### config.mk
export PLATFORM = ihp-sg13g2
export DESIGN_NAME = doodle_physics_flat
export DESIGN_NICKNAME = d
export VERILOG_FILES = /design/src/rtl/doodle_pkg.sv /design/src/rtl/doodle_physics_if.sv /design/src/rtl/doodle_hwrap.sv /design/src/rtl/doodle_physics.sv /design/src/flat_wrapper.sv
export SDC_FILE = /design/constraint.sdc
export NUM_CORES = 1
export LEC_CHECK = 0
export ABC_CLOCK_PERIOD_IN_PS = 2300
export BUFFER_PORTS_ARGS = -buffer_cell sg13g2_buf_2
export CORE_AREA = 20 20 169 172
export DETAILED_ROUTE_END_ITERATION = 8
export DIE_AREA = 0 0 189 192
export PLACE_DENSITY = 0.83
export SYNTH_ARGS = -nofsm -noshare
export SYNTH_HDL_FRONTEND = slang
export SYNTH_SLANG_ARGS = --single-unit
### constraint.sdc
create_clock -name clk -period 2.3 [get_ports clk]
set_input_delay 0 -clock clk [delete_from_list [all_inputs] [get_ports clk]]
set_output_delay 0 -clock clk [all_outputs]
set_load 0.1 [all_outputs]
### src/rtl/doodle_pkg.sv
// Shared definitions for the doodle game datapath: state encoding, screen
// defaults and coordinate widths used by physics, view manager and collision.
package doodle_pkg;

  typedef enum logic [1:0] {
    IDLE,
    PLAY,
    DEAD
  } state_t;

  localparam int unsigned SCREEN_WIDTH  = 400;
  localparam int unsigned SCREEN_HEIGHT = 480;

  localparam int unsigned X_W   = 16;
  localparam int unsigned Y_W   = 32;
  localparam int unsigned VEL_W = 16;

endpackage

### src/rtl/doodle_physics_if.sv
// Control inputs and motion outputs of the doodle physics engine.
// Optional macro DOODLE_SPRING_EN adds the spring_hit input.
interface doodle_physics_if;
  import doodle_pkg::*;

  logic             start;
  logic             frame_tick;
  logic             btn_left;
  logic             btn_right;
  logic             platform_hit;
  logic             min_y_crossed;
`ifdef DOODLE_SPRING_EN
  logic             spring_hit;
`endif

  logic [X_W-1:0]   doodle_x;
  logic [Y_W-1:0]   doodle_y;
  logic [VEL_W-1:0] vel_y;
  logic             falling;
  logic             game_over;
  logic [15:0]      jump_count;

  modport master (
    output start, frame_tick, btn_left, btn_right, platform_hit, min_y_crossed,
`ifdef DOODLE_SPRING_EN
    output spring_hit,
`endif
    input  doodle_x, doodle_y, vel_y, falling, game_over, jump_count
  );

  modport slave (
    input  start, frame_tick, btn_left, btn_right, platform_hit, min_y_crossed,
`ifdef DOODLE_SPRING_EN
    input  spring_hit,
`endif
    output doodle_x, doodle_y, vel_y, falling, game_over, jump_count
  );

endinterface

### src/rtl/doodle_hwrap.sv
// Combinational horizontal step with modular wrap around the screen width.
module doodle_hwrap #(
  parameter int unsigned SCREEN_WIDTH = doodle_pkg::SCREEN_WIDTH,
  parameter int unsigned X_STEP       = 4
) (
  input  logic [doodle_pkg::X_W-1:0] x,
  input  logic                       left,
  input  logic                       right,
  output logic [doodle_pkg::X_W-1:0] xNext
);
  import doodle_pkg::*;

  localparam logic [X_W:0] STEP  = (X_W+1)'(X_STEP);
  localparam logic [X_W:0] WIDTH = (X_W+1)'(SCREEN_WIDTH);

  logic [X_W:0] xWide;
  logic [X_W:0] upSum;
  logic [X_W:0] downSum;

  // Compute both wrapped candidates and select by the button pair.
  always_comb begin
    xWide   = {1'b0, x};
    upSum   = xWide + STEP;
    if (upSum >= WIDTH) upSum = upSum - WIDTH;
    if (xWide < STEP) downSum = xWide + WIDTH - STEP;
    else              downSum = xWide - STEP;
    xNext = x;
    if (left && !right)      xNext = downSum[X_W-1:0];
    else if (right && !left) xNext = upSum[X_W-1:0];
  end

endmodule

### src/rtl/doodle_physics.sv
// Per-frame motion engine for the doodle: gravity, platform bounces,
// horizontal wrap and fall-death detection.
// Optional macro DOODLE_SPRING_EN adds spring_hit and SPRING_VEL.
module doodle_physics #(
  parameter int unsigned SCREEN_WIDTH = doodle_pkg::SCREEN_WIDTH,
  parameter int unsigned START_X      = 180,
  parameter int unsigned START_Y      = 10,
  parameter int unsigned JUMP_VEL     = 20,
  parameter int unsigned GRAVITY      = 1,
  parameter int unsigned MAX_FALL     = 20,
  parameter int unsigned X_STEP       = 4
`ifdef DOODLE_SPRING_EN
  ,
  parameter int unsigned SPRING_VEL   = 40
`endif
) (
  input logic             clk,
  input logic             reset,
  doodle_physics_if.slave bus
);
  import doodle_pkg::*;

  localparam logic signed [VEL_W:0] VEL_MIN = -$signed((VEL_W+1)'(MAX_FALL));

  state_t           state, stateNext;
  logic [X_W-1:0]   xReg, xNext;
  logic [Y_W-1:0]   yReg, ySum;
  logic [VEL_W-1:0] velReg, velNext;
  logic [15:0]      jumpCnt;

  logic                    isFalling;
  logic                    isOver;
  logic                    underflow;
  logic                    bounce;
  logic signed [VEL_W:0]   velDec;
  logic [VEL_W:0]          velMag;
  logic                    reload;
  logic                    advance;

  doodle_hwrap #(
    .SCREEN_WIDTH (SCREEN_WIDTH),
    .X_STEP       (X_STEP)
  ) u_hwrap (
    .x     (xReg),
    .left  (bus.btn_left),
    .right (bus.btn_right),
    .xNext (xNext)
  );

  // State register.
  always_ff @(posedge clk) begin
    if (reset) state <= IDLE;
    else       state <= stateNext;
  end

  // Next-state logic: min_y_crossed kills at any cycle, underflow only on a tick.
  always_comb begin
    stateNext = state;
    unique case (state)
      IDLE: if (bus.start) stateNext = PLAY;
      PLAY: begin
        if (bus.min_y_crossed)                stateNext = DEAD;
        else if (bus.frame_tick && underflow) stateNext = DEAD;
      end
      DEAD: if (bus.start) stateNext = PLAY;
      default: stateNext = IDLE;
    endcase
  end

  // State-decoded outputs.
  always_comb begin
    isOver    = (state == DEAD);
    isFalling = (state == PLAY) && ($signed(velReg) <= 0);
  end

  // Y sum and floor underflow (only a negative velocity larger than y).
  always_comb begin
    ySum      = yReg + {{(Y_W-VEL_W){velReg[VEL_W-1]}}, velReg};
    velMag    = (VEL_W+1)'(-$signed({velReg[VEL_W-1], velReg}));
    underflow = velReg[VEL_W-1] && ({{(Y_W-VEL_W-1){1'b0}}, velMag} > yReg);
  end

  // Velocity step: bounce when falling onto a platform, else gravity with clamp.
  always_comb begin
    velDec = $signed({velReg[VEL_W-1], velReg}) - $signed((VEL_W+1)'(GRAVITY));
    bounce = 1'b0;
    if (velDec < VEL_MIN) velNext = VEL_MIN[VEL_W-1:0];
    else                  velNext = velDec[VEL_W-1:0];
`ifdef DOODLE_SPRING_EN
    if (isFalling && bus.spring_hit) begin
      velNext = VEL_W'(SPRING_VEL);
      bounce  = 1'b1;
    end else
`endif
    if (isFalling && bus.platform_hit) begin
      velNext = VEL_W'(JUMP_VEL);
      bounce  = 1'b1;
    end
  end

  // Update enables: reload on game (re)start, advance on a live tick.
  always_comb begin
    reload  = (state != PLAY) && bus.start;
    advance = (state == PLAY) && bus.frame_tick && !bus.min_y_crossed;
  end

  // Motion registers.
  always_ff @(posedge clk) begin
    if (reset) begin
      xReg    <= X_W'(START_X);
      yReg    <= Y_W'(START_Y);
      velReg  <= '0;
      jumpCnt <= '0;
    end else if (reload) begin
      xReg    <= X_W'(START_X);
      yReg    <= Y_W'(START_Y);
      velReg  <= VEL_W'(JUMP_VEL);
      jumpCnt <= '0;
    end else if (advance) begin
      xReg   <= xNext;
      yReg   <= underflow ? '0 : ySum;
      velReg <= velNext;
      if (bounce && (jumpCnt != '1)) jumpCnt <= jumpCnt + 16'd1;
    end
  end

  assign bus.doodle_x   = xReg;
  assign bus.doodle_y   = yReg;
  assign bus.vel_y      = velReg;
  assign bus.falling    = isFalling;
  assign bus.game_over  = isOver;
  assign bus.jump_count = jumpCnt;

endmodule

### src/flat_wrapper.sv
// flat-port wrapper written by rule: the top's interface ports become plain ports
module doodle_physics_flat import doodle_pkg::*;
#(
  parameter int unsigned SCREEN_WIDTH = doodle_pkg::SCREEN_WIDTH,
  parameter int unsigned START_X      = 180,
  parameter int unsigned START_Y      = 10,
  parameter int unsigned JUMP_VEL     = 20,
  parameter int unsigned GRAVITY      = 1,
  parameter int unsigned MAX_FALL     = 20,
  parameter int unsigned X_STEP       = 4

)
  (clk, reset, bus_start, bus_frame_tick, bus_btn_left, bus_btn_right, bus_platform_hit, bus_min_y_crossed, bus_doodle_x, bus_doodle_y, bus_vel_y, bus_falling, bus_game_over, bus_jump_count);
  doodle_physics_if bus_i ();
  input logic clk;
  input logic reset;
  input wire logic [$bits(bus_i.start)-1:0] bus_start;
  input wire logic [$bits(bus_i.frame_tick)-1:0] bus_frame_tick;
  input wire logic [$bits(bus_i.btn_left)-1:0] bus_btn_left;
  input wire logic [$bits(bus_i.btn_right)-1:0] bus_btn_right;
  input wire logic [$bits(bus_i.platform_hit)-1:0] bus_platform_hit;
  input wire logic [$bits(bus_i.min_y_crossed)-1:0] bus_min_y_crossed;
  output wire logic [$bits(bus_i.doodle_x)-1:0] bus_doodle_x;
  output wire logic [$bits(bus_i.doodle_y)-1:0] bus_doodle_y;
  output wire logic [$bits(bus_i.vel_y)-1:0] bus_vel_y;
  output wire logic [$bits(bus_i.falling)-1:0] bus_falling;
  output wire logic [$bits(bus_i.game_over)-1:0] bus_game_over;
  output wire logic [$bits(bus_i.jump_count)-1:0] bus_jump_count;
  assign bus_i.start = bus_start;
  assign bus_i.frame_tick = bus_frame_tick;
  assign bus_i.btn_left = bus_btn_left;
  assign bus_i.btn_right = bus_btn_right;
  assign bus_i.platform_hit = bus_platform_hit;
  assign bus_i.min_y_crossed = bus_min_y_crossed;
  assign bus_doodle_x = bus_i.doodle_x;
  assign bus_doodle_y = bus_i.doodle_y;
  assign bus_vel_y = bus_i.vel_y;
  assign bus_falling = bus_i.falling;
  assign bus_game_over = bus_i.game_over;
  assign bus_jump_count = bus_i.jump_count;
  doodle_physics #(.SCREEN_WIDTH(SCREEN_WIDTH), .START_X(START_X), .START_Y(START_Y), .JUMP_VEL(JUMP_VEL), .GRAVITY(GRAVITY), .MAX_FALL(MAX_FALL), .X_STEP(X_STEP)) u_core (.clk(clk), .reset(reset), .bus(bus_i));
endmodule
; ---- Yosys cells after proc, flatten, opt, wreduce, memory -nomap -nowiden
; Index checks and enable logic that the tools add are counted.
[classes]
n_addsub = 9
n_mul = 0
n_div = 0
order_cmp = 5
eq_ne = 6
shifts = 0
n_mux = 14
bitwise_logic = 0
reduce_logical = 21
[ops]
columns = op, count
row1 = $mux 16, 6
row2 = $add 32x32->32, 1
row3 = $gt 17x32->1, 1
row4 = $mux 32, 1
row5 = $sub 16x3->16 const B, 2
row6 = $add 16x3->17 const B, 1
row7 = $ge 17x9->1 const B, 1
row8 = $lt 17x6->1 const B, 1
row9 = $neg 16->17, 1
row10 = $sub 16x2->17 const B, 1
row11 = $add 16x1->16 const B, 1
row12 = $add 16x9->16 const B, 1
row13 = $le 16x1->1 const B, 1
row14 = $lt 16x3->1 const B, 1
row15 = $ne 16x16->1 const B, 1
row16 = $sub 16x9->16 const B, 1
row17 = $logic_and 1x1->1, 10
row18 = $mux 5, 2
row19 = $mux 2, 3
row20 = $reduce_and 2->1, 3
row21 = $ne 2x1->1 const B, 2
row22 = $pmux 2 s2, 1
row23 = $reduce_bool 2->1, 2
row24 = $reduce_or 2->1, 2
row25 = 6 further kinds, 8
[totals]
register_bits = 82
latchBits = 0
ramBits = 0
rom_bits = 0
input_bits = 8
out_inout_bits = 82
wordCells = 61
n_memories = 0

; ---- Depth between registers and ports, before layout
; Gate-level depths: netlist (run 1).
[logic_depth]
depth_word = 7
ltp_mapped = 15
mapped_depth_nobuf = 10

; ---- Modules after synthesis
; From an unflattened synthesis (run 1), not the netlist that was laid out.
[unflattened]
cells_unflattened = 1065
hier_area_um2 = 13607.2
[by_module_without_submodules]
columns = mod, instances, cells_per_inst, area_each_um2, seq_area_each_um2
row1 = doodle_physics, 1, 922, 12077.9, 4017.1
row2 = doodle_hwrap, 1, 143, 1529.3, 0.0

; ---- Least setup slack after synthesis (run 1)
; No wires, ideal clock.
[synth_timing]
path_type = register -> register
from = register u_core.velReg[4] (netlist: u_core.bus.vel_y[4])
to = register u_core.jumpCnt[12] (netlist: u_core.bus.jump_count[12])
arrival_time_ns = 2.687
required_time_ns = 2.176
setup_slack_ns = -0.511
path_stages_with_launch = 13
period_less_slack_ns = 2.811
cell_sequence = dfrbpq_1 buf_2 nor3_2 and4_1 buf_2 nand3_1 a21oi_1 nand2_1 nor3_1 nor2b_2 nand3_1 xor2_1 nor2_1
[synth_via]
elab_chain_cells = 6
[synth_rtl]
columns = element, line
row1 = from (decl), doodle_physics.sv:28  ; logic [VEL_W-1:0] velReg, velNext;
row2 = from (signal assigned), doodle_physics.sv:117  ; velReg <= VEL_W'(JUMP_VEL);
row3 = from (signal assigned), doodle_physics.sv:122  ; velReg <= velNext;
row4 = $le 16x1->1, doodle_physics.sv:73  ; isFalling = (state == PLAY) && ($signed(velReg) <= 0);
row5 = $logic_and 1x1->1, doodle_physics.sv:73
row6 = named net bus_falling, flat_wrapper.sv:26  ; output wire logic [$bits(bus_i.falling)-1:0] bus_falling;
row7 = $logic_and 1x1->1, doodle_physics.sv:95  ; if (isFalling && bus.platform_hit) begin
row8 = $mux 1, doodle_physics.sv:95
row9 = $logic_and 1x1->1, doodle_physics.sv:123  ; if (bounce && (jumpCnt != '1)) jumpCnt <= jumpCnt + 16'd1;
row10 = $reduce_and 2->1 (no source line), -
row11 = to (signal assigned), doodle_physics.sv:123
row12 = to (decl), doodle_physics.sv:29  ; logic [15:0] jumpCnt;
; The timed path passes the listed nets, and every way through them passes these cells.
; A chain may end at the register's enable or synchronous reset.

; ---- Final worst setup path (run 1)
[layout_timing]
from = register u_core.velReg[1] (netlist: u_core.bus.vel_y[1])
to = register u_core.yReg[24] (netlist: u_core.bus.doodle_y[24])
[layout_via]
elab_chain_cells = 4
[layout_rtl]
columns = element, line
row1 = $neg 16->17, doodle_physics.sv:79  ; velMag = (VEL_W+1)'(-$signed({velReg[VEL_W-1], velReg}));
row2 = $gt 17x32->1, doodle_physics.sv:80  ; underflow = velReg[VEL_W-1] && ({{(Y_W-VEL_W-1){1'b0}}, velMag} > yReg);
row3 = $logic_and 1x1->1, doodle_physics.sv:80
row4 = $mux 32 (*), doodle_physics.sv:121  ; yReg <= underflow ? '0 : ySum;
row5 = to (signal assigned), doodle_physics.sv:111  ; yReg <= Y_W'(START_Y);
row6 = to (signal assigned), doodle_physics.sv:116  ; yReg <= Y_W'(START_Y);
row7 = to (signal assigned), doodle_physics.sv:121
row8 = to (decl), doodle_physics.sv:27  ; logic [Y_W-1:0] yReg, ySum;
; Mark *: on every way between the ends. The rest lies on a longest branch, timed or not.

==> impl_metrics.py, run 1 <==
metrics = {
    "status": {
        "status": "complete, but fails checks",
        "violations": "fanout limit",
    },
    "logic_synthesis": {
        "synth_top_area_share_pct": 32.90,
        "yosys-top-cells-count": "93 x nor2_1, 87 x a21oi_1, 80 x dfrbpq_1",
        "synth_cell_types": 37,
        "ys.flop_type": "dfrbpq_1",
        "synthTopCellsByArea": "dfrbpq_1 33%, a21oi_1 6.6%, o21ai_1 5.7%",
        "syn-cell-area_mm2": 0.01191,
        "synthCells": 919,
        "ys_seq_area_share_pct": 32.90,
        "avgSynthCellArea_um2": 12.96,
        "synth.most_common_cell": "nor2_1",
        "synth_top_cell_by_area": "dfrbpq_1",
        "ys_warn_count": 1,
        "ys_seq_elements": 80,
    },
    "timing": {
        "drv_fanout": 1,
        "max_freq_mhz": 436.6,
        "finClkSkew_ns": 0.01049,
        "slew_headroom_pct": 80.43,
        "finalSetupViolCount": 0,
        "hold_viol": 0,
        "maxSlewViolCount": 0,
        "min_period_ns": 2.290,
        "min_period_over_period_pct": 99.59,
        "tightest_slew_ns": 0.4907,
    },
    "critical_path": {
        "crit_top_cell": "o21ai_1",
        "worst_path_max_delay_cell": "a221oi_1",
        "path_cells": "or2_1 -> a221oi_1 -> o21ai_1 -> a221oi_1 -> buf_2 -> o21ai_1 -> o21ai_1 -> buf_1 -> and4_1 -> a22oi_1 -> or4_1 -> nand3_1",
        "crit_start": "u_core.bus.vel_y[1]$_SDFFE_PP0P_",
        "criticalPathCategory": "flip-flop to flip-flop",
        "required_ns": 2.48,
        "critPathLaunchType": "flip-flop",
        "critPathMaxFanout": 8,
        "path_buf_inv": 2,
        "r2r-start": "u_core.bus.vel_y[1]$_SDFFE_PP0P_",
        "crit_family": "compound AO/OA/AOI/OAI gates",
        "worstSetupEndpointType": "flip-flop",
        "slowest_delay_ns": 0.28,
        "arrival_ns": 2.47,
    },
    "floorplanning": {
        "pin_count": 90,
        "initial_core_util_pct": 54.30,
        "fp.coreArea_mm2": 0.02194,
        "die_area_mm2": 0.03629,
        "taps": 0,
        "die_w_um": 189,
        "core.rowCount": 39,
        "fp.dieH_um": 192,
    },
    "drt": {
        "drt.antenna.violating_nets": 0,
        "wire_per_inst_um": 24.27,
        "vias_per_cell": 6.265,
        "num_vias": 7130,
        "firstDrtPassIters": 5,
        "drc": 0,
        "finalWirelength_mm": 27.62,
        "drt_iter0_drc": 531,
    },
    "placed_design": {
        "portBuffers": 87,
        "dp_cells": 1080,
        "gp_congestion": 0.5415,
        "dpl.hpwl_mm": 20.84,
    },
    "clock_tree": {
        "cts_max_level": 4,
        "numCtsBuffers": 17,
        "cts_sinks": 80,
        "cts-root-buf": "buf_8",
        "clk_path_buf_depth": 2,
        "cts_tree": "built",
        "clkLatencyLatePin_ns": 0.31,
        "clk_pin_slew_ns": 0.03,
    },
    "power": {
        "ir_worst_vdd_mv": 7.844,
        "total_leakage_power_nw": 542.3,
        "power.total_mw": 3.846,
        "cellPowerDensity_mw_per_mm2": 269.1,
    },
    "worst_hold_path": {
        "min-delay-start": "bus_frame_tick",
        "hold_path.class": "primary input to flip-flop",
    },
    "global_routing": {
        "grt_pass1_vias": 6869,
        "grt-ovfl-total": 0,
        "grt_pass1_wl_mm": 43.62,
        "grt_max_degree": 17,
        "antenna_found_initial": 0,
        "track_usage_pct": 10.14,
    },
    "layout": {
        "final_cells": 1138,
        "fin_nets": 1133,
        "n_antenna_cell": 0,
        "drive_above_1_share_pct": 12.48,
        "syn2layout_area_growth_pct": 19.97,
    },
    "flow_run": {
        "max_cap_viol_count": 0,
    },
}
cells in the final DEF (no fill, tap or decap), drive strengths merged:
cell and n:
tielo 2, or3 6, buf 236, dlygate4sd3 4
nor3 43, a21o 13, or4 12, nand4 27
nand3 48, nand3b 7, tiehi 80, and2 29
a21oi 87, and4 9, a221oi 15, nor4 18
xor2 18, o21ai 75, nor2b 11, mux2 13
dfrbpq 80, nor2 93, nand2b 26, nand2 76
and3 11, xnor2 29, or2 13, inv 32
a22oi 25
flip-flops by register name (all words and copies together) (netlist names):
register and flops:
u_core.bus.doodle_x 14, u_core.bus.doodle_y 32, u_core.bus.jump_count 16, u_core.bus.vel_y 16, u_core.state 2
worst reg2reg max path, delay by kind of cell (launching register included):
family	cells	stage delay [ns]
buf+inv	2	0.27
compound gates	6	1.11
simple gates	4	0.57
flops	1	0.22
layer usage:
metal / global-route usage [%] / routed length [um] / up-vias
Metal1: - / - / 3607
Metal2: 25.94 / 14090 / 3222
Metal3: 15.56 / 11990 / 297
Metal4: 0.3868 / 1535 / 4
Metal5: 0 / 9 / -
path summary, 6_finish.rpt:
path	to	slack (ns)	depth (start not counted)
worst min register to register	u_core.bus.doodle_x[15]$_SDFFE_PP0P_	0.29	2
worst min-delay path	u_core.state[1]$_SDFFE_PP0P_	0.04	4
worst max-delay path	u_core.bus.doodle_y[24]$_SDFFE_PP0P_	0.01	12
worst max register to register	u_core.bus.doodle_y[24]$_SDFFE_PP0P_	0.01	12
cell type report:
cell class	instances	area [um^2]
Timing Repair Buffer	208	1722
Multi-Input combinational cell	704	7004
Inverter	32	174.2
Tie cell	82	595.1
Sequential cell	80	3937
Fill cell	1195	7646
Clock buffer	32	858.2
where the power goes:
part | switching, mW | total (mW) | internal, mW
clock network | 0.497 | 1.61 | 1.11
registers | 0.00982 | 1.89 | 1.88
logic | 0.234 | 0.341 | 0.107
through the flow:
step	util, %	setup WS, ns	hold slack (ns)	setup TNS, ns	cell area, um^2
2_1_floorplan	-	0.01685	0.1187	0	12520
3_3_place_gp	59.95	0.04912	0.1597	0	13150
3_5_place_dp	59.95	-0.01314	0.1684	-0.02390	13150
4_1_cts	64.23	0.05475	0.01923	0	14090
5_1_grt	65.14	-0.08339	0.04110	-0.3391	14290
6_report	65.14	0.009523	0.03637	0	14290
kinds of logic after synthesis:
logic type / synth area share, %
AO/OA/AOI/OAI: 17.83
XOR/XNOR: 5.728
multiplexers: 1.996
other: 0.1219
buffers and inverters: 8.683
flip-flops: 32.90
AND/OR/NAND/NOR: 32.74
repair_timing:
item	in CTS	in global routing
endpoints found under the hold margin	4	0
setup buffers	2	20
hold buffers	4	0
resized for setup	0	13
setup endpoints to repair	4	30
pin swaps	1	13
(Power assumes the default switching activity.)
==> run 2: changes to the inputs <==
==> constraint.sdc (replaced) <==
create_clock -name clk -period 2.3 [get_ports clk]
set_input_delay 0.69 -clock clk [delete_from_list [all_inputs] [get_ports clk]]
set_output_delay 0.69 -clock clk [all_outputs]
set_load 0.1 [all_outputs]
==> impl_metrics.py, run 2 (same netlist as run 1, synthesis figures left out) <==
metrics = {
    "status": {
        "status": "complete, but fails checks",
        "violations": "fanout limit",
    },
    "worst_hold_path": {
        "min_to": "u_core.bus.doodle_x[15]$_SDFFE_PP0P_",
        "hold_path.class": "flip-flop to flip-flop",
        "min-delay-start": "u_core.bus.doodle_x[15]$_SDFFE_PP0P_",
        "min_delay_path_depth": 2,
    },
    "floorplanning": {
        "fp.coreArea_mm2": 0.02194,
        "pin_count": 90,
        "core.rowCount": 39,
        "taps": 0,
        "die_w_um": 189,
        "initial_core_util_pct": 54.30,
        "fp.dieH_um": 192,
        "die_area_mm2": 0.03629,
    },
    "timing": {
        "max_freq_mhz": 447.1,
        "min_period_over_period_pct": 97.25,
        "maxSlewViolCount": 0,
        "hold_viol": 0,
        "finClkSkew_ns": 0.004628,
        "tightest_slew_ns": 0.4858,
        "slew_headroom_pct": 80.62,
        "timing.hold.ws_ns": 0.2898,
        "finalSetupViolCount": 0,
        "min_period_ns": 2.237,
        "drv_fanout": 1,
    },
    "layout": {
        "n_fill_cell": 1193,
        "post-route-util_pct": 64.91,
        "largest_reg_flops": 32,
        "n_antenna_cell": 0,
        "finish.instance_area_mm2": 0.01424,
        "drive_above_1_share_pct": 13.07,
        "final_cells": 1132,
        "final_common_cell": "buf_1",
        "fin_nets": 1127,
        "final_cell_mix": "114 x buf_1, 101 x buf_2, 91 x nor2_1",
        "syn2layout_area_growth_pct": 19.54,
    },
    "drt": {
        "num_vias": 7014,
        "wire_per_inst_um": 23.92,
        "drt_iter0_drc": 422,
        "finalWirelength_mm": 27.08,
        "vias_per_cell": 6.196,
        "drc": 0,
        "drt.antenna.violating_nets": 0,
        "firstDrtPassIters": 5,
    },
    "critical_path": {
        "required_ns": 2.47,
        "worstSetupEndpointType": "flip-flop",
        "path_cells": "nor3_2 -> nand4_1 -> buf_1 -> buf_1 -> buf_1 -> buf_1 -> a221oi_1 -> and4_1 -> o21ai_1 -> buf_2 -> buf_1 -> a21oi_1 -> buf_2 -> nand3b_1 -> a21oi_1",
        "r2r-start": "u_core.bus.vel_y[0]$_SDFFE_PP0P_",
        "arrival_ns": 2.40,
        "r2r_end": "u_core.bus.doodle_y[0]$_SDFFE_PP0P_",
        "rr_worst_depth": 15,
        "crit_top_cell": "buf_1",
        "critPathMaxFanout": 8,
        "worst_path_max_delay_cell": "nand4_1",
        "slowest_delay_ns": 0.25,
        "crit_family": "simple AND/OR/NAND/NOR gates",
        "criticalPathCategory": "flip-flop to flip-flop",
        "rrSetupSlack_ns": 0.06,
        "critPathLaunchType": "flip-flop",
        "path_buf_inv": 7,
    },
    "placed_design": {
        "dpl.hpwl_mm": 20.88,
        "dp_cells": 1080,
        "placed_cell_area_mm2": 0.01317,
        "portBuffers": 87,
        "gp_congestion": 0.5411,
    },
    "power": {
        "cellPowerDensity_mw_per_mm2": 269.0,
        "ir_worst_vdd_mv": 8.175,
        "total_leakage_power_nw": 547.8,
    },
    "clock_tree": {
        "clkLatencyLatePin_ns": 0.30,
        "cts_sinks": 80,
        "clk_path_buf_depth": 2,
        "cts_max_level": 4,
        "clk_pin_slew_ns": 0.03,
        "cts_tree": "built",
        "cts-root-buf": "buf_8",
        "numCtsBuffers": 17,
    },
    "global_routing": {
        "grt-ovfl-total": 0,
        "grt_max_degree": 17,
        "antenna_found_initial": 0,
        "track_usage_pct": 9.880,
        "grt_pass1_vias": 6838,
        "grt_pass1_wl_mm": 42.70,
    },
    "flow_run": {
        "max_cap_viol_count": 0,
    },
}
## run 2: changes by cell type in the layout (fill, tap and decap cells not counted)
cell,before,now
dlygate4sd3_1,4,0
dfrbpq_2,10,9
nor3_1,38,39
buf_1,122,114
nand2_2,1,3
buf_4,0,1
nor3_2,5,4
buf_2,97,101
dfrbpq_1,70,71
nand2_1,75,73
buf_8,1,2
## run 2: tightest hold or removal path, delay by kind of cell, from the launching register on
| family | cells | cell delay [ns] |
|---|---|---|
| AND/OR/NAND/NOR | 1 | 0.03 |
| flip-flops | 1 | 0.19 |
| buffers and inverters | 1 | 0.03 |
## run 2: what timing repair did
item,4_1_cts,5_1_grt
pin swaps,1,9
setup buffers,2,18
gates resized for setup,0,15
hold buffers,0,0
endpoints found under the setup margin,15,34
cloned,0,0
## run 2: worst max path at each step
stage	startpoint	endpoint	slack, ns	cells past startpoint
detailed placement	u_core.bus.doodle_y[0]$_SDFFE_PP0P_	u_core.bus.doodle_y[30]$_SDFFE_PP0P_	-0.14	10
CTS	u_core.bus.vel_y[2]$_SDFFE_PP0P_	u_core.bus.doodle_y[2]$_SDFFE_PP0P_	0.01	15
finish	u_core.bus.vel_y[0]$_SDFFE_PP0P_	u_core.bus.doodle_y[0]$_SDFFE_PP0P_	0.06	15
global placement	u_core.bus.doodle_y[0]$_SDFFE_PP0P_	u_core.bus.doodle_y[30]$_SDFFE_PP0P_	-0.08	10
global route	u_core.bus.vel_y[0]$_SDFFE_PP0P_	u_core.bus.doodle_y[5]$_SDFFE_PP0P_	-0.08	15
floorplan	u_core.bus.doodle_y[0]$_SDFFE_PP0P_	u_core.bus.doodle_y[21]$_SDFFE_PP0P_	0.02	13
## run 2: area by class of cell
cell class	instances	area (um^2)	share of cell area, %
timing repair buffer	202	1673	11.75
multi-input combinational	704	7004	49.18
inverter	32	174.2	1.223
clock buffer	32	858.2	6.027
sequential	80	3935	27.64
tie	82	595.1	4.179
## run 2: routing by layer
metal | global-route usage [%] | wire, um
Metal5 | 0 | 23
Metal4 | 0.2745 | 1537
Metal2 | 24.83 | 13580
Metal3 | 15.58 | 11940
## run 2: power by group
part           switching [mW]  internal, mW
registers             0.00994          1.88
clock network           0.485          1.11
logic                   0.233         0.106
total                   0.728          3.10
## run 2: through the flow
stage	setup WS, ns	TNS, ns	power [mW]
after floorplan	0.01685	0	2.154
after global placement	-0.07743	-0.2183	2.222
after detailed placement	-0.1373	-0.8732	2.226
after CTS	0.01092	0	3.838
after global routing	-0.07610	-0.6636	3.948
final	0.06331	0	3.831
==> run 3: changes to the inputs <==
--- a/config.mk
+++ b/config.mk
@@ -7,10 +7,12 @@
 export LEC_CHECK = 0
 export ABC_CLOCK_PERIOD_IN_PS = 2300
 export BUFFER_PORTS_ARGS = -buffer_cell sg13g2_buf_2
-export CORE_AREA = 20 20 169 172
+export CELL_PAD_IN_SITES_DETAIL_PLACEMENT = 1
+export CELL_PAD_IN_SITES_GLOBAL_PLACEMENT = 2
+export CORE_AREA = 20 20 201 204
 export DETAILED_ROUTE_END_ITERATION = 8
-export DIE_AREA = 0 0 189 192
-export PLACE_DENSITY = 0.83
+export DIE_AREA = 0 0 221 224
+export PLACE_DENSITY = 0.89
 export SYNTH_ARGS = -nofsm -noshare
 export SYNTH_HDL_FRONTEND = slang
 export SYNTH_SLANG_ARGS = --single-unit
==> impl_metrics.py, run 3 (same netlist as run 1, synthesis figures left out) <==
metrics = {
    "status": {
        "status": "complete, but fails checks",
        "violations": "fanout limit",
    },
    "global_routing": {
        "antenna_found_initial": 0,
        "grt_max_degree": 17,
        "track_usage_pct": 8.367,
        "grt-ovfl-total": 0,
        "grt_pass1_vias": 7299,
        "grt_pass1_wl_mm": 48.71,
    },
    "layout": {
        "fin_nets": 1152,
        "final_cells": 1156,
        "n_fill_cell": 2418,
        "finish.instance_area_mm2": 0.01453,
        "syn2layout_area_growth_pct": 21.95,
        "seqCellArea_mm2": 0.003935,
        "final_cell_mix": "129 x buf_1, 105 x buf_2, 90 x nor2_1",
        "final_common_cell": "buf_1",
        "drive_above_1_share_pct": 14.01,
        "multi_input_area_mm2": 0.007027,
        "post-route-util_pct": 45.30,
        "largest_reg_flops": 32,
        "n_antenna_cell": 0,
    },
    "critical_path": {
        "crit_family": "simple AND/OR/NAND/NOR gates",
        "rrSetupSlack_ns": 0.007,
        "criticalPathCategory": "flip-flop to flip-flop",
        "worstSetupEndpointType": "flip-flop",
        "r2r_end": "u_core.bus.doodle_y[27]$_SDFFE_PP0P_",
        "r2r-start": "u_core.bus.vel_y[0]$_SDFFE_PP0P_",
        "worst_path_max_delay_cell": "dfrbpq_2",
        "crit_top_cell": "buf_8",
        "arrival_ns": 2.48,
        "rr_worst_depth": 14,
        "path_cells": "buf_8 -> nor3_2 -> nand4_1 -> buf_2 -> nor4_2 -> xnor2_1 -> a22oi_1 -> and4_1 -> o21ai_1 -> buf_1 -> a21oi_2 -> buf_8 -> a21o_1 -> and3_1",
        "critPathMaxFanout": 5,
        "slowest_delay_ns": 0.20,
        "required_ns": 2.48,
        "critPathLaunchType": "flip-flop",
        "path_buf_inv": 4,
    },
    "clock_tree": {
        "ctsHoldBuffers": 0,
        "numCtsBuffers": 17,
        "cts_sinks": 80,
        "cts-root-buf": "buf_8",
        "clk_pin_slew_ns": 0.03,
        "cts_max_level": 4,
        "clkLatencyLatePin_ns": 0.30,
        "cts_tree": "built",
        "clk_path_buf_depth": 2,
    },
    "power": {
        "power.total_mw": 3.875,
        "ir_worst_vdd_mv": 5.186,
        "total_leakage_power_nw": 1046,
        "cellPowerDensity_mw_per_mm2": 266.8,
    },
    "timing": {
        "drv_fanout": 1,
        "timing.hold.ws_ns": 0.2851,
        "min_period_ns": 2.293,
        "slew_headroom_pct": 87.52,
        "max_freq_mhz": 436.2,
        "finClkSkew_ns": 0.006630,
        "tightest_slew_ns": 0.3129,
        "finalSetupViolCount": 0,
        "grt_setup_unrepaired": "yes",
        "hold_viol": 0,
        "min_period_over_period_pct": 99.68,
        "maxSlewViolCount": 0,
    },
    "drt": {
        "drt.antenna.violating_nets": 0,
        "drc": 0,
        "drt_iter0_drc": 289,
        "finalWirelength_mm": 31.60,
        "wire_per_inst_um": 27.33,
        "firstDrtPassIters": 4,
        "vias_per_cell": 6.081,
        "num_vias": 7030,
    },
    "worst_hold_path": {
        "min_delay_path_depth": 2,
        "min_to": "u_core.bus.doodle_x[15]$_SDFFE_PP0P_",
        "min-delay-start": "u_core.bus.doodle_x[15]$_SDFFE_PP0P_",
        "hold_path.class": "flip-flop to flip-flop",
    },
    "floorplanning": {
        "fp.dieH_um": 224,
        "die_w_um": 221,
        "taps": 0,
        "initial_core_util_pct": 37.15,
        "fp.coreArea_mm2": 0.03206,
        "die_area_mm2": 0.04950,
        "core.rowCount": 47,
        "pin_count": 90,
    },
    "placed_design": {
        "placed_cell_area_mm2": 0.01325,
        "gp_congestion": 0.5223,
        "dpl.hpwl_mm": 24.34,
        "portBuffers": 87,
        "dp_cells": 1091,
    },
    "flow_run": {
        "max_cap_viol_count": 0,
    },
}
run 3: changes by cell type in the layout (fill, tap and decap cells not counted), moves of 2 or more:
| cell | delta |
|---|---|
| buf_2 | +4 |
| nor3_2 | +2 |
| a21oi_2 | +2 |
| nor3_1 | -2 |
| buf_1 | +15 |
| buf_8 | +5 |
| a21oi_1 | -2 |
run 3: layout make-up:
class                           instances  area share, %
Sequential cell                        80          27.09
Tie cell                               82          4.097
Clock buffer                           31          5.858
Multi-Input combinational cell        704          48.38
Inverter                               32          1.199
Timing Repair Buffer                  227          13.38
run 3: layer usage:
layer	global-route usage (%)	wire length, um	up-vias
Metal5	0	4	-
Metal4	0.07874	556	2
Metal3	13.82	14430	102
Metal2	20.17	16610	3293
Metal1	-	-	3633
run 3: report_power, final:
group,switching [mW],internal (mW)
Sequential,0.0106,1.88
Clock,0.507,1.11
Combinational,0.245,0.118
Total,0.763,3.11
run 3: tightest hold or removal path, cell delays in order (launching register included):
cell and delay [ns]:
dfrbpq_1 0.18, inv_1 0.03, nor3_1 0.03
run 3: stage by stage:
stage,setup slack [ns],TNS [ns]
3_3_place_gp,0.03135,0
5_1_grt,-0.1189,-1.934
3_5_place_dp,-0.06204,-0.2973
4_1_cts,0.003696,0
6_report,0.007288,0
2_1_floorplan,0.01685,0
run 3: how the worst max path moves through the flow:
| stage | from | to | slack [ns] | depth (start not counted) |
|---|---|---|---|---|
| after floorplan | u_core.bus.doodle_y[0]$_SDFFE_PP0P_ | u_core.bus.doodle_y[21]$_SDFFE_PP0P_ | 0.02 | 13 |
| after CTS | u_core.bus.vel_y[0]$_SDFFE_PP0P_ | u_core.bus.doodle_y[2]$_SDFFE_PP0P_ | 0.004 | 14 |
| final | u_core.bus.vel_y[0]$_SDFFE_PP0P_ | u_core.bus.doodle_y[27]$_SDFFE_PP0P_ | 0.007 | 14 |
| after global placement | u_core.bus.vel_y[0]$_SDFFE_PP0P_ | u_core.bus.doodle_y[2]$_SDFFE_PP0P_ | 0.03 | 12 |
| after global routing | u_core.bus.vel_y[0]$_SDFFE_PP0P_ | u_core.bus.doodle_y[8]$_SDFFE_PP0P_ | -0.12 | 13 |
| after detailed placement | u_core.bus.vel_y[0]$_SDFFE_PP0P_ | u_core.bus.doodle_y[2]$_SDFFE_PP0P_ | -0.06 | 12 |
run 3: timing repair:
item | CTS | global route
setup buffers | 4 | 32
pin swaps | 5 | 20
endpoints found under the setup margin | 22 | 35
resized for setup | 4 | 31
